<file path="config.mk">
export PLATFORM = asap7
export DESIGN_NAME = bnn_feature_loader
export DESIGN_NICKNAME = d
export VERILOG_FILES = /design/src/rtl/bnn_loader_pkg.sv /design/src/rtl/bnn_feature_loader.sv
export SDC_FILE = /design/constraint.sdc
export NUM_CORES = 1
export LEC_CHECK = 0
export BUFFER_PORTS_ARGS = -buffer_cell BUFx2_ASAP7_75t_R
export CAP_MARGIN = 25
export CORE_AREA = 2 2 17 17.2
export CORNER = TC
export DETAILED_ROUTE_END_ITERATION = 10
export DIE_AREA = 0 0 19 19.2
export MAX_ROUTING_LAYER = M5
export PLACE_DENSITY = 0.44
export SETUP_SLACK_MARGIN = 30.0
export SYNTH_ARGS = -nofsm -noshare
export SYNTH_HDL_FRONTEND = slang
export SYNTH_SLANG_ARGS = --single-unit
</file>
<file path="constraint.sdc">
# times in ps, capacitances in fF
create_clock -name clk -period 320 [get_ports clk]
set_clock_uncertainty 10 [all_clocks]
set_input_delay 64 -clock clk [delete_from_list [all_inputs] [get_ports clk]]
set_output_delay 64 -clock clk [all_outputs]
set_load 0.5 [all_outputs]
</file>
<file path="src/rtl/bnn_loader_pkg.sv">
// Shared types and default geometry for the BNN feature loader.
package bnn_loader_pkg;

  // Loader control states
  typedef enum logic [1:0] {
    LOAD   = 2'd0,
    SETTLE = 2'd1,
    HOLD   = 2'd2
  } loader_state_t;

  localparam int DEF_FEAT_CNT  = 16;
  localparam int DEF_FEAT_BITS = 4;
  localparam int DEF_CLASS_CNT = 10;

endpackage

</file>
<file path="src/rtl/bnn_feature_loader.sv">
// Streams feature words into a packed vector for a combinational classifier,
// waits for it to settle, and registers the predicted class for a
// valid/ready consumer. Optional inference counter under BNN_LOADER_COUNT_EN.
module bnn_feature_loader
  import bnn_loader_pkg::*;
#(
  parameter int FEAT_CNT   = DEF_FEAT_CNT,
  parameter int FEAT_BITS  = DEF_FEAT_BITS,
  parameter int CLASS_CNT  = DEF_CLASS_CNT,
  parameter int SETTLE_CYC = 1
) (
  input  logic                            clk,
  input  logic                            rst_n,
  input  logic                            s_valid,
  input  logic [FEAT_BITS-1:0]            s_data,
  input  logic                            s_last,
  output logic                            s_ready,
  output logic [FEAT_CNT*FEAT_BITS-1:0]   features,
  input  logic [$clog2(CLASS_CNT)-1:0]    prediction,
  output logic                            m_valid,
  output logic [$clog2(CLASS_CNT)-1:0]    m_class,
  input  logic                            m_ready,
  output logic                            frame_err
`ifdef BNN_LOADER_COUNT_EN
  ,
  output logic [15:0]                     inf_count
`endif
);

  localparam int CW = $clog2(CLASS_CNT);
  localparam int IW = (FEAT_CNT > 1) ? $clog2(FEAT_CNT) : 1;

  loader_state_t state, state_n;
  logic [IW-1:0] idx, idx_n;
  logic [3:0]    cnt, cnt_n;
  logic          err_n;
  logic          wr_en;
  logic          capture;
  logic          release_res;
  logic          last_slot;

  assign last_slot = (idx == IW'(FEAT_CNT - 1));

  // State register
  always_ff @(posedge clk or negedge rst_n) begin
    if (!rst_n) state <= LOAD;
    else        state <= state_n;
  end

  // Next-state, counters and handshake decode
  always_comb begin
    state_n     = state;
    idx_n       = idx;
    cnt_n       = cnt;
    err_n       = 1'b0;
    wr_en       = 1'b0;
    capture     = 1'b0;
    release_res = 1'b0;
    s_ready     = 1'b0;
    case (state)
      LOAD: begin
        s_ready = 1'b1;
        if (s_valid) begin
          wr_en = 1'b1;
          if (s_last && last_slot) begin
            state_n = SETTLE;
            idx_n   = '0;
            cnt_n   = 4'(SETTLE_CYC);
          end else if (s_last || last_slot) begin
            err_n = 1'b1;
            idx_n = '0;
          end else begin
            idx_n = idx + IW'(1);
          end
        end
      end
      SETTLE: begin
        if (cnt == '0) begin
          capture = 1'b1;
          state_n = HOLD;
        end else begin
          cnt_n = cnt - 4'd1;
        end
      end
      HOLD: begin
        if (m_ready) begin
          release_res = 1'b1;
          state_n     = LOAD;
        end
      end
      default: state_n = LOAD;
    endcase
  end

  // Word counter, settle counter and drop-pulse registers
  always_ff @(posedge clk or negedge rst_n) begin
    if (!rst_n) begin
      idx       <= '0;
      cnt       <= '0;
      frame_err <= 1'b0;
    end else begin
      idx       <= idx_n;
      cnt       <= cnt_n;
      frame_err <= err_n;
    end
  end

  // Feature store: word k lands in the k-th slot from the MSB end
  always_ff @(posedge clk or negedge rst_n) begin
    if (!rst_n) begin
      features <= '0;
    end else if (wr_en) begin
      features[(FEAT_CNT - 1 - int'(idx)) * FEAT_BITS +: FEAT_BITS] <= s_data;
    end
  end

  // Result register held until the consumer takes it
  always_ff @(posedge clk or negedge rst_n) begin
    if (!rst_n) begin
      m_valid <= 1'b0;
      m_class <= '0;
    end else if (capture) begin
      m_valid <= 1'b1;
      m_class <= prediction;
    end else if (release_res) begin
      m_valid <= 1'b0;
    end
  end

`ifdef BNN_LOADER_COUNT_EN
  logic [15:0] inf_cnt_q;

  // Completed-inference counter, wraps naturally at 16 bits
  always_ff @(posedge clk or negedge rst_n) begin
    if (!rst_n)           inf_cnt_q <= '0;
    else if (release_res) inf_cnt_q <= inf_cnt_q + 16'd1;
  end

  assign inf_count = inf_cnt_q;
`endif

  logic unused_cw;
  assign unused_cw = (CW == 0);

endmodule

</file>
* Word level (Yosys, flattened, before mapping)
Cells that the tools add are included.
** Storage, ports and cells
- Word-level logic and storage cells :: 55
- ROM bits :: 0
- Bits in writable memories :: 0
- Bits of input ports :: 13
- Latch bits :: 0
- Register bits after elaboration :: 80
- Output and inout port bits :: 71
- Memories :: 0
** Operators by class
- $lt $le $gt $ge :: 0
- Div/mod/pow operators :: 0
- Muxes and demuxes :: 25
- Reduce and logical (&&, ||, !) cells :: 9
- $mul :: 0
- Equal/unequal tests :: 8
- Bitwise logic cells :: 0
- Shifts and indexed selects :: 2
- Add/subtract/negate cells :: 4
** Operators with widths (number)
- $bwmux W64 :: 1
- $shift A4 B33 Y64 const A :: 1
- $shiftx A4 B33 Y64 :: 1
- $neg A7 Y33 :: 1
- $mux W4 :: 5
- $mux W1 :: 13
- $ne A2 B2 Y1 const B :: 5
- $mux W2 :: 4
- $pmux W4 S2 :: 1
- $reduce_and A4 Y1 :: 2
- $pmux W2 S3 :: 1
- $sub A4 B4 Y5 const A :: 1
- $add A4 B1 Y4 const B :: 1
- $eq A4 B4 Y1 const B :: 1
- $logic_not A4 Y1 :: 1
- $reduce_bool A2 Y1 :: 2
- $sub A4 B1 Y4 const B :: 1
- $eq A2 B1 Y1 const B :: 1
- $eq A2 B2 Y1 const B :: 1
- $logic_not A2 Y1 :: 1
- $reduce_and A2 Y1 :: 1
- $logic_and A1 B1 Y1 :: 1
- $logic_or A1 B1 Y1 :: 1

* Longest topological paths before layout
Gate-level depths: netlist of run 1.
- Depth after elaboration :: 6
- Mapped depth :: 7
- Depth with buffers taken out :: 4

* Worst setup path after synthesis of run 1
No wires, ideal clock.
- Path kind :: register -> register
- Start point :: register state[1]
- End point :: register features[6]
- Buffers on the path :: 3
- Arrival time :: 219.2 ps
- Library setup time :: 18.8 ps
- Stages on the path, launching flop included :: 8
- Path slack :: 71.9 ps
- Clock period less this slack :: 248.1 ps
- Data required time :: 291.2 ps
- Cell sequence :: DFFASRHQNx1 -> BUFx4f -> NAND3x2 -> BUFx6f -> OR5x1 -> BUFx6f -> NAND2x1 -> OA21x2
** Between the ends
- Word-level cells in the longest chain between the ends :: 2
** Ends and longest elaborated chain
- start: declaration :: line bnn_feature_loader.sv:33 : loader_state_t state, state_n;
- start signal: assignment :: line bnn_feature_loader.sv:47 : else state <= state_n;
- $logic_not A2 Y1 :: line bnn_feature_loader.sv:60 : case (state)
- $mux W1 :: line bnn_feature_loader.sv:60
- end signal: indexed assignment :: line bnn_feature_loader.sv:113 : features[(FEAT_CNT - 1 - int'(idx)) * FEAT_BITS +: FEAT_BITS] <= s_data;
- end: declaration :: line bnn_feature_loader.sv:18 : output logic [FEAT_CNT*FEAT_BITS-1:0] features,
Every way passes these cells.
A chain may end at the register's enable or synchronous reset.

* Worst setup path after layout of run 1
- Start point :: register idx[2]
- End point :: register features[29]
** Between the ends
- Word-level cells in the longest chain between the ends :: 4
- Elaborated cells on any way between the ends :: 5
- Classes of those cells :: 2 x add/sub; 2 x shift; 1 x mux
** Ends and longest elaborated chain
- start: declaration :: line bnn_feature_loader.sv:34 : logic [IW-1:0] idx, idx_n;
- start signal: assignment :: line bnn_feature_loader.sv:102 : idx <= idx_n;
- $sub A4 B4 Y5 * :: line bnn_feature_loader.sv:113
- $neg A7 Y33 * :: line bnn_feature_loader.sv:113
- $shiftx A4 B33 Y64 / $shift A4 B33 Y64 (equally long branches) :: line bnn_feature_loader.sv:113
- $bwmux W64 * :: line bnn_feature_loader.sv:113
Mark *: on every way between the ends. The rest lies on a longest branch, timed or not.

==> results of run 1 <==
flip-flops by register name, indices dropped and copies added (netlist names):
signal     cells
features      64
idx            4
cnt            4
m_valid        1
frame_err      1
m_class        4
state          2
cell usage after synthesis (4+ instances only):
cell,number,share of area [%]
NAND2x1,31,4.9
AND4x1,8,1.5
AND2x2,8,1.3
OA21x2,31,5.7
BUFx3,7,1.1
OR3x1,4,0.63
BUFx6f,6,1.6
AND3x1,12,1.9
BUFx2,10,1.3
INVx1,83,6.6
OR5x1,7,1.5
NOR2x1,35,5.5
AO21x1,45,7.1
DFFASRHQNx1,80,55
kinds of logic (layout without fill, tap and decap cells):
group / Yosys count / count (layout)
AOI/OAI and AO/OA: 84 / 84
xor gates and xnor gates: 1 / 1
DFF: 80 / 80
other: 1 / 80
and+or+nand+nor: 113 / 113
buffers and inverters: 108 / 192
where the power goes:
group          internal [W]  switching (W)
sequential         0.000304      0.0000283
clock              0.000109       0.000105
combinational     0.0000883      0.0000763
total              0.000502       0.000209
layout make-up:
class	count	area, µm²
Timing Repair Buffer	93	6.98
Tap cell	110	3.21
Tie cell	80	3.50
Clock inverter	2	0.190
Multi-Input combinational cell	198	18.9
Fill cell	1095	153
Clock buffer	14	1.81
Inverter	83	3.63
Sequential cell	80	30.3
stage by stage:
stage | hold WS, ps | std cells
finish | 5.88 | 660
global route | 0.993 | 660
global placement | 57.0 | 639
floorplan | 32.8 | 466
detailed placement | 58.3 | 639
CTS | 4.01 | 660
worst max-delay path, cell delays in order, from the launching register on:
cell	delay (ps)
DFFASRHQNx1	89
INVx1	36
OR5x1	80
NAND2x1	22
OA21x2	24
worst min-delay path by stage:
stage	from	end	slack (ps)
detailed placement	features[44]	features[44]	58
global placement	cnt[1]	cnt[1]	57
floorplan	rst_n	cnt[0]	33
global route	prediction[0]	m_class[0]	1
finish	rst_n	m_class[3]	6
CTS	prediction[2]	m_class[2]	4
what timing repair did:
action                                  CTS  global route
endpoints found under the setup margin   11             0
gates resized for setup                   0             0
setup buffers                             5             0
placed cells by master, fill, tap and decap left out, types with 9 or more instances in the layout:
cell type	count
DFFASRHQNx1	80
NAND2x1	31
AND3x1	12
AO21x1	45
OA21x2	31
NOR2x1	35
INVx1	83
BUFx2	84
BUFx4	9
TIEHIx1	80
BUFx3	9
per-layer routing:
metal  wire, µm  track usage (%)  up-vias
M3          563             7.73      219
M1            -                -     1446
M2          541             9.79     2112
M5           52             1.27        0
M4          141             2.66       47
M7            0                -        -
M6            0                -        0
==> PnR_summary.wiki, run 1 <==
{| class="wikitable"
! Metric !! Value
|-
| Average via count per standard cell || 5.79
|-
| Number of buffers inserted by port buffering || 83
|-
| Post-synthesis area per instance || roughly 0.14 µm²
|-
| Fraction of synthesized cell area in xor and xnor cells || 0.290%
|-
| Placed cell areas || 66.1 µm²
|-
| Path type of the worst setup path || flop to flop
|-
| Count of endpoints failing setup in the final report || 0
|-
| Setup TNS || 0 ps
|-
| FFs w/ async S/R, synth || 100%
|-
| Overall via count from detail_route || 3824
|-
| Worst min-delay path category || primary input to asynchronous set/reset pin
|-
| Die area || around 360 µm²
|-
| Final HPWL from detailed placement || about 960 µm
|-
| Final worst path period need || 277 ps
|-
| Fin. Hold Viols || 0
|-
| Critical Path Sink || features[29]
|-
| Crit path launch || idx[2]
|-
| Clock transition at path regs || 25 ps
|-
| Gr ovfl total || 0
|-
| Netlist area before placement || 55.3 µm²
|-
| Upper clock frequency limit || 3.61 GHz
|-
| Setup repair after global routing missed its margin || no
|-
| Count of mapped cells out of synthesis || 387
|-
| Num CTS Buffers || 9
|-
| Maximum level of the CTS H-tree || 3
|-
| Final worst setup slack || 43.3 ps
|-
| Required time at the worst-slack endpoint || 361 ps
|-
| Period Utilization, post-route || 86.5%
|-
| Clock latency of the later-clocked register in the worst-skew pair || 65 ps
|-
| Endpoint of the worst register-to-register path || features[29]
|-
| Kind of end point of the critical path || flop
|-
| Overall die height || 19.2 µm
|-
| Number of nets in the finished design || 558
|-
| TritonCTS sink count || 80
|-
| Post-synth cell types || 26
|-
| Std cell rows || 55
|-
| Remaining max-slew budget at the tightest pin || 47.4%
|-
| Share of synthesized cell area in full adder, half adder and majority cells || 0%
|-
| Max cap viols || 0
|-
| Register bit total from synthesis || 80
|-
| Total detailed-routing wirelength || 1300 µm
|-
| Critical path peak fanout || 10
|-
| CP Launch Type || flop
|-
| Number of cells traversed by the worst register-to-register path || 4
|-
| Number of inserted diodes || 0
|-
| Die span in x || about 19 µm
|-
| Total power draw || 0.000711 W
|-
| Final routed DRC violation total || 0
|-
| Flop-to-flop setup slack || 43 ps
|-
| Global-route wire length before repair || 2000 µm
|-
| Post-synthesis compound-gate area fraction || approximately 15%
|-
| Max-slew violation count || 0
|-
| Routed wire per std cell || 1.97 µm
|-
| Global placement routability congestion || 0.597
|-
| Yosys synthesis warning count || 1
|-
| Starting DRT DRC Count || 61
|-
| Post-layout util || 31.0%
|-
| Startpoint of the worst register-to-register path || idx[2]
|-
| Outcome || complete, no violations
|-
| Clock root cell || BUFx4
|-
| Maximum clock insertion buffer count || 2
|-
| Maximum vdd drop || around 3.3 mV
|-
| Sequential share of the synthesized area || 54.8%
|-
| Fraction of final layout cells sized beyond drive strength 1 || 28.4%
|-
| Leak || 52.4 nW
|-
| Initial cell density of the core || 25.0%
|-
| Vias in the first global route || 3597
|-
| Worst endpoint data arrival time || 317 ps
|-
| Largest family of logic cells by synthesized area || simple AND/OR/NAND/NOR gates
|-
| Area of the core || 221 µm²
|-
| Placement-stage worst setup slack || 33.5 ps
|-
| Overall Global Routing Usage || 5.66%
|-
| Power per cell area || approximately 10000 nW/µm²
|-
| Worst-margin pin slew || ~170 ps
|-
| Most common flop cell mapped by yosys || DFFASRHQNx1
|-
| Post-CTS Hold Fix Bufs || 0
|-
| Fin area || 68.5 µm²
|-
| Fraction of the mapped netlist area in simple logic gates || 19.2%
|-
| Final ANT Viol Nets || 0
|-
| TritonCTS clock tree || built
|-
| First-pass iteration count of the detailed router || 4
|-
| Ports placed on the boundary || 84
|-
| Layout area overhead || 23.9%
|-
| Maximum number of pins on one net before global-route repair || 81
|}
Power figures use the tool's default switching activity.
==> inputs of run 2 (changes only) <==
Settings changed: PLACE_DENSITY 0.44 to 0.51.
==> run 2 against run 1 <==
  * Sequential cell count unchanged
  * Critical path type unchanged
  * Largest cell class unchanged
  * Setup slack got worse by 8.6 ps
  * Largest power group unchanged
  * Count of clock-buffer cells in the layout stayed put
==> PnR_summary.wiki, run 2 (synthesized netlist as in run 1, its figures left out) <==
{| class="wikitable"
! Metric !! Value
|-
| Area of the core || 221 µm² (unchanged)
|-
| Routed wire per std cell || 1.99 µm (was 1.97 µm)
|-
| Die area || 365 µm² (unchanged)
|-
| Commonest cells after routing, fill and taps aside || 86 x BUFx2, 83 x INVx1, 80 x DFFASRHQNx1, 80 x TIEHIx1, 45 x AO21x1 (was 84 x BUFx2, 83 x INVx1, 80 x DFFASRHQNx1, 80 x TIEHIx1, 45 x AO21x1)
|-
| Total detailed-routing wirelength || 1320 µm (was 1300 µm)
|-
| Die span in x || 19 µm (unchanged)
|-
| Overall Global Routing Usage || 5.78% (was 5.66%)
|-
| Maximum clock insertion buffer count || 2 (unchanged)
|-
| Average via count per standard cell || 5.76 (was 5.79)
|-
| Num CTS Buffers || 9 (unchanged)
|-
| M4 wire len || 89 µm (was 141 µm)
|-
| Worst endpoint data arrival time || 321 ps (was 317 ps)
|-
| Worst-margin pin slew || 119 ps (was 168 ps)
|-
| Maximum level of the CTS H-tree || 3 (unchanged)
|-
| Vias in the first global route || 3635 (was 3597)
|-
| Power per cell area || 9930 nW/µm² (was 10400 nW/µm²)
|-
| Clock latency of the later-clocked register in the worst-skew pair || 63 ps (was 65 ps)
|-
| Max-slew violation count || 0 (unchanged)
|-
| Final HPWL from detailed placement || 995 µm (was 956 µm)
|-
| Overall via count from detail_route || 3799 (was 3824)
|-
| Clock root cell || BUFx4 (unchanged)
|-
| Wl on M2 || 562 µm (was 541 µm)
|-
| Number of inserted diodes || 0 (unchanged)
|-
| Maximum vdd drop || 3.31 mV (was 3.26 mV)
|-
| Number of cells traversed by the worst register-to-register path || 5 (was 4)
|-
| Leak || 52.2 nW (was 52.4 nW)
|-
| Final worst path period need || 285 ps (was 277 ps)
|-
| Final ANT Viol Nets || 0 (unchanged)
|-
| Clock transition at path regs || 24 ps (was 25 ps)
|-
| Maximum number of pins on one net before global-route repair || 33 (was 81)
|-
| Global-route wire length before repair || 2050 µm (was 2000 µm)
|-
| Number of flip-flops under the largest register name || 64 (unchanged)
|-
| Layout area overhead || 23.6% (was 23.9%)
|-
| Starting DRT DRC Count || 92 (was 61)
|-
| Period Utilization, post-route || 89.1% (was 86.5%)
|-
| Gr ovfl total || 0 (unchanged)
|-
| Fraction of final layout cells sized beyond drive strength 1 || 28.9% (was 28.4%)
|-
| Upper clock frequency limit || 3.51 GHz (was 3.61 GHz)
|-
| Global placement routability congestion || 0.563 (was 0.597)
|-
| Sequential standard cell area || 30.3 µm² (unchanged)
|-
| Largest reg by FF count || features (unchanged)
|-
| Fin. Hold Viols || 0 (unchanged)
|-
| Ports placed on the boundary || 84 (unchanged)
|-
| First-pass iteration count of the detailed router || 4 (unchanged)
|-
| Setup TNS || 0 ps (unchanged)
|-
| Count of filler cells inserted in the layout || 1077 (was 1095)
|-
| Startpoint of the worst register-to-register path || idx[0] (was idx[2])
|-
| Critical path peak fanout || 8 (was 10)
|-
| Flop-to-flop setup slack || 35 ps (was 43 ps)
|-
| Setup repair after global routing missed its margin || no (unchanged)
|-
| TritonCTS clock tree || built (unchanged)
|-
| Std cell rows || 55 (unchanged)
|-
| Required time at the worst-slack endpoint || 356 ps (was 361 ps)
|-
| Endpoint of the worst register-to-register path || cnt[0] (was features[29])
|-
| Initial cell density of the core || 25.0% (unchanged)
|-
| Final routed DRC violation total || 0 (unchanged)
|-
| CP Launch Type || flop (unchanged)
|-
| Number of buffers inserted by port buffering || 83 (unchanged)
|-
| Outcome || complete, no violations (unchanged)
|-
| Most common library cell in the layout ignoring fill and taps || BUFx2 (unchanged)
|-
| Path type of the worst setup path || flop to flop (unchanged)
|-
| Count of endpoints failing setup in the final report || 0 (unchanged)
|-
| Overall die height || 19.2 µm (unchanged)
|-
| Max cap viols || 0 (unchanged)
|-
| Multi-input gate area || 18.9 µm² (about the same)
|-
| TritonCTS sink count || 80 (unchanged)
|-
| Number of nets in the finished design || 560 (was 558)
|-
| Worst min-delay path category || primary input to asynchronous set/reset pin (unchanged)
|-
| Kind of end point of the critical path || flop (unchanged)
|-
| Total length of routed M3 wires || 595 µm (was 563 µm)
|-
| Tightest hold margin || 5.63 ps (was 5.88 ps)
|-
| Remaining max-slew budget at the tightest pin || 62.7% (was 47.4%)
|}
run 2: cell types whose count changed in the layout (fill, tap and decap cells not counted), sizes merged:
cell / change
BUF: +2
INV: -2
run 2: per-stage QoR:
| stage | power (W) | util [%] | area [µm²] | setup WS [ps] | cells |
|---|---|---|---|---|---|
| detailed placement | 0.000510 | 29.9 | 66.1 | 34.4 | 639 |
| global route | 0.000707 | 30.9 | 68.4 | 28.8 | 660 |
| CTS | 0.000686 | 30.7 | 67.9 | 31.6 | 656 |
| floorplan | 0.000439 | - | 58.8 | 71.9 | 466 |
| global placement | 0.000510 | 29.9 | 66.1 | 39.5 | 639 |
| finish | 0.000679 | 30.9 | 68.4 | 34.8 | 660 |
run 2: how the worst max path moves through the flow:
| stage | start | endpoint |
|---|---|---|
| finish | idx[0] | cnt[0] |
| global route | idx[0] | cnt[0] |
| CTS | idx[0] | features[28] |
| detailed placement | state[1] | features[28] |
| global placement | state[1] | features[7] |
| floorplan | state[1] | features[6] |
run 2: cell type report:
class / instances / area share, %
Clock buffer: 14 / 2.22
Inverter: 83 / 5.31
Multi-Input combinational cell: 198 / 27.7
Sequential cell: 80 / 44.4
Tap cell: 110 / 4.69
Tie cell: 80 / 5.12
Timing Repair Buffer: 95 / 10.6
run 2: report_power, final:
group	internal, W	total, W	leakage [nW]	switching (W)
clock network	0.0000832	0.000178	1.82	0.0000951
registers	0.000304	0.000333	14.8	0.0000286
logic	0.0000903	0.000168	35.6	0.0000772
total	0.000478	0.000679	52.2	0.000201
run 2: worst max-delay path, cell delays in order (launching register included):
cell and delay (ps):
DFFASRHQNx1 86, BUFx3 32, OR4x2 53, OR3x1 39, OAI21x1 19, OA21x2 29
run 2: layer usage:
metal / up-vias / global-route usage, % / part of all wire [%]
M6: 0 / - / 0
M4: 56 / 1.73 / 6.8
M7: - / - / 0
M1: 1448 / - / -
M2: 2121 / 9.82 / 43
M3: 174 / 8.44 / 45
M5: 0 / 1.81 / 5.1
run 2: repair_timing:
item	4_1_cts	5_1_grt
cloned	0	0
setup buffers	3	4
setup endpoints to repair	6	17
resized for setup	0	3
hold buffers	0	0
==> inputs of run 3 (changes only) <==
Clock period 320 ps to 330 ps, I/O delays scaled along.
==> run 3 against run 2 <==
  * Clock power up 6%
  * Count of clock-buffer cells in the layout down 2
  * Cell count down 0.30%
  * Combinational power down 4%
  * Critical path depth down 1
  * Setup slack better by 8.4 ps
  * Total power down 0.91%
  * Highest routed layer unchanged
==> PnR_summary.wiki, run 3 (synthesized netlist as in run 1, its figures left out) <==
{| class="wikitable"
! Metric !! Value
|-
| Ports placed on the boundary || 84 (unchanged)
|-
| Max cap viols || 0 (unchanged)
|-
| Multi-input gate area || 18.9 µm² (about the same)
|-
| Gr ovfl total || 0 (unchanged)
|-
| Overall Global Routing Usage || 5.76% (was 5.78%)
|-
| Crit path launch || idx[3] (was idx[0])
|-
| Share of power burned in the clock network || 28.1% (was 26.3%)
|-
| Count of filler cells inserted in the layout || 1091 (was 1077)
|-
| TritonCTS sink count || 80 (unchanged)
|-
| Upper clock frequency limit || 3.49 GHz (was 3.51 GHz)
|-
| Number of buffers inserted by port buffering || 83 (unchanged)
|-
| Number of inserted diodes || 0 (unchanged)
|-
| Switching share of power || 30.4% (was 29.6%)
|-
| Number of flip-flops under the largest register name || 64 (unchanged)
|-
| Placed cell areas || 66.0 µm² (was 66.1 µm²)
|-
| Global-route wire length before repair || 2030 µm (was 2050 µm)
|-
| Starting DRT DRC Count || 70 (was 92)
|-
| Clock transition at path regs || 24 ps (about the same)
|-
| Startpoint of the worst register-to-register path || idx[3] (was idx[0])
|-
| Largest reg by FF count || features (unchanged)
|-
| Vias in the first global route || 3559 (was 3635)
|-
| Worst endpoint data arrival time || 326 ps (was 321 ps)
|-
| Cell-internal power || 0.000468 W (was 0.000478 W)
|-
| Period Utilization, post-route || 86.9% (was 89.1%)
|-
| Num CTS Buffers || 9 (unchanged)
|-
| Leak || 51.9 nW (was 52.2 nW)
|-
| Final HPWL from detailed placement || 986 µm (was 995 µm)
|-
| Total detailed-routing wirelength || 1330 µm (was 1320 µm)
|-
| Max-slew violation count || 0 (unchanged)
|-
| Remaining max-slew budget at the tightest pin || 35.6% (was 62.7%)
|-
| Clock root cell || BUFx4 (unchanged)
|-
| Setup TNS || 0 ps (unchanged)
|-
| Die area || 365 µm² (unchanged)
|-
| Number of nets in the finished design || 556 (was 560)
|-
| Total net switching power || 0.000205 W (was 0.000201 W)
|-
| Worst min-delay path category || primary input to flop (was primary input to asynchronous set/reset pin)
|-
| Outcome || complete, no violations (unchanged)
|-
| Global placement routability congestion || 0.561 (was 0.563)
|-
| Delay of the slowest critical-path stage || 96 ps (was 86 ps)
|-
| Maximum number of pins on one net before global-route repair || 81 (was 33)
|-
| Worst-margin pin slew || 206 ps (was 119 ps)
|-
| Combinational share of power || 23.9% (was 24.7%)
|-
| Layout area overhead || 23.3% (was 23.6%)
|-
| Maximum level of the CTS H-tree || 3 (unchanged)
|-
| Source of the worst hold timing path || prediction[0]
|-
| Final ANT Viol Nets || 0 (unchanged)
|-
| Maximum vdd drop || 2.71 mV (was 3.31 mV)
|-
| Path type of the worst setup path || flop to flop (unchanged)
|-
| Overall via count from detail_route || 3871 (was 3799)
|-
| Final worst path period need || 287 ps (was 285 ps)
|-
| Initial cell density of the core || 25.0% (unchanged)
|-
| Kind of end point of the critical path || flop (unchanged)
|-
| Average via count per standard cell || 5.88 (was 5.76)
|-
| Area of the core || 221 µm² (unchanged)
|-
| Die span in x || 19 µm (unchanged)
|-
| CP Launch Type || flop (unchanged)
|-
| Count of endpoints failing setup in the final report || 0 (unchanged)
|-
| Clock latency of the later-clocked register in the worst-skew pair || 65 ps (was 63 ps)
|-
| Setup repair after global routing missed its margin || no (unchanged)
|-
| Cts repair resizes || 0 (unchanged)
|-
| First-pass iteration count of the detailed router || 4 (unchanged)
|-
| Power per cell area || 9860 nW/µm² (was 9930 nW/µm²)
|-
| Overall die height || 19.2 µm (unchanged)
|-
| TritonCTS clock tree || built (unchanged)
|-
| Part of the power in registers || 48.0% (was 49.0%)
|-
| Std cell rows || 55 (unchanged)
|-
| Commonest cells after routing, fill and taps aside || 84 x BUFx2, 83 x INVx1, 80 x DFFASRHQNx1, 80 x TIEHIx1, 45 x AO21x1 (was 86 x BUFx2, 83 x INVx1, 80 x DFFASRHQNx1, 80 x TIEHIx1, 45 x AO21x1)
|-
| Critical path peak fanout || 12 (was 8)
|-
| Final routed DRC violation total || 0 (unchanged)
|-
| CP Cell Sequence || INVx1 > OR5x1 > NAND2x1 > OA21x2 (was BUFx3 > OR4x2 > OR3x1 > OAI21x1 > OA21x2)
|-
| Sequential standard cell area || 30.3 µm² (unchanged)
|-
| Routed wire per std cell || 2.02 µm (was 1.99 µm)
|-
| Maximum clock insertion buffer count || 2 (unchanged)
|-
| Fraction of final layout cells sized beyond drive strength 1 || 28.1% (was 28.9%)
|-
| Most common library cell in the layout ignoring fill and taps || BUFx2 (unchanged)
|-
| Fin area || 68.2 µm² (was 68.4 µm²)
|-
| Total power draw || 0.000673 W (was 0.000679 W)
|-
| Max stage delay cell, worst path || DFFASRHQNx1 (unchanged)
|-
| Fin. Hold Viols || 0 (unchanged)
|-
| Required time at the worst-slack endpoint || 369 ps (was 356 ps)
|}
run 3: worst paths after layout:
path / endpoint / slack, ps / cells past startpoint
min reg2reg: features[44] / 58 / 2
min: m_class[0] / 8 / 2
max reg2reg: features[39] / 43 / 4
min in group asynchronous: m_class[2] / 15 / 3
max in group asynchronous: features[34] / 221 / 3
max: features[39] / 43 / 4
run 3: stage by stage:
stage                     setup WS, ps  util (%)  cells  hold WS, ps
final                             43.2      30.8    658         8.10
after detailed placement          44.2      29.8    638         58.6
after CTS                         35.7      30.7    656         5.33
after floorplan                   81.9         -    466         34.8
after global routing              31.8      30.8    658         3.27
after global placement            48.5      29.8    638         56.1
run 3: cell type report:
class                           instances  area share, %
Multi-Input combinational cell        198           27.7
Timing Repair Buffer                   91           10.1
Clock inverter                          4          0.449
Sequential cell                        80           44.5
Inverter                               83           5.32
Tie cell                               80           5.13
Clock buffer                           12           2.16
Tap cell                              110           4.70
run 3: routing by layer:
metal	up-vias	track usage, %	wire [µm]	share of wire, %
M1	1442	-	-	-
M2	2199	9.79	556	42
M3	172	8.31	619	47
M4	58	1.84	99	7.4
M5	0	1.79	55	4.1
M6	0	-	0	0
M7	-	-	0	0
run 3: repair_timing:
action,in CTS,in global routing
cloned,0,0
hold endpoints to repair,0,1
setup buffers,2,1
hold buffers,0,1
setup endpoints to repair,1,1
run 3: critical path: cells and delay by family (launching register included):
| kind | cells | cell delay (ps) |
|---|---|---|
| AND/OR/NAND/NOR | 2 | 98 |
| AO/OA/AOI/OAI | 1 | 24 |
| buffers and inverters | 1 | 41 |
| flip-flops | 1 | 96 |
run 3: power by group through the flow:
stage               combinational (W)  sequential, W  clock [W]
CTS                          0.000165       0.000323   0.000194
global placement             0.000164       0.000330          0
floorplan                   0.0000998       0.000326          0
detailed placement           0.000164       0.000331          0
global route                 0.000174       0.000326   0.000202
finish                       0.000161       0.000323   0.000189
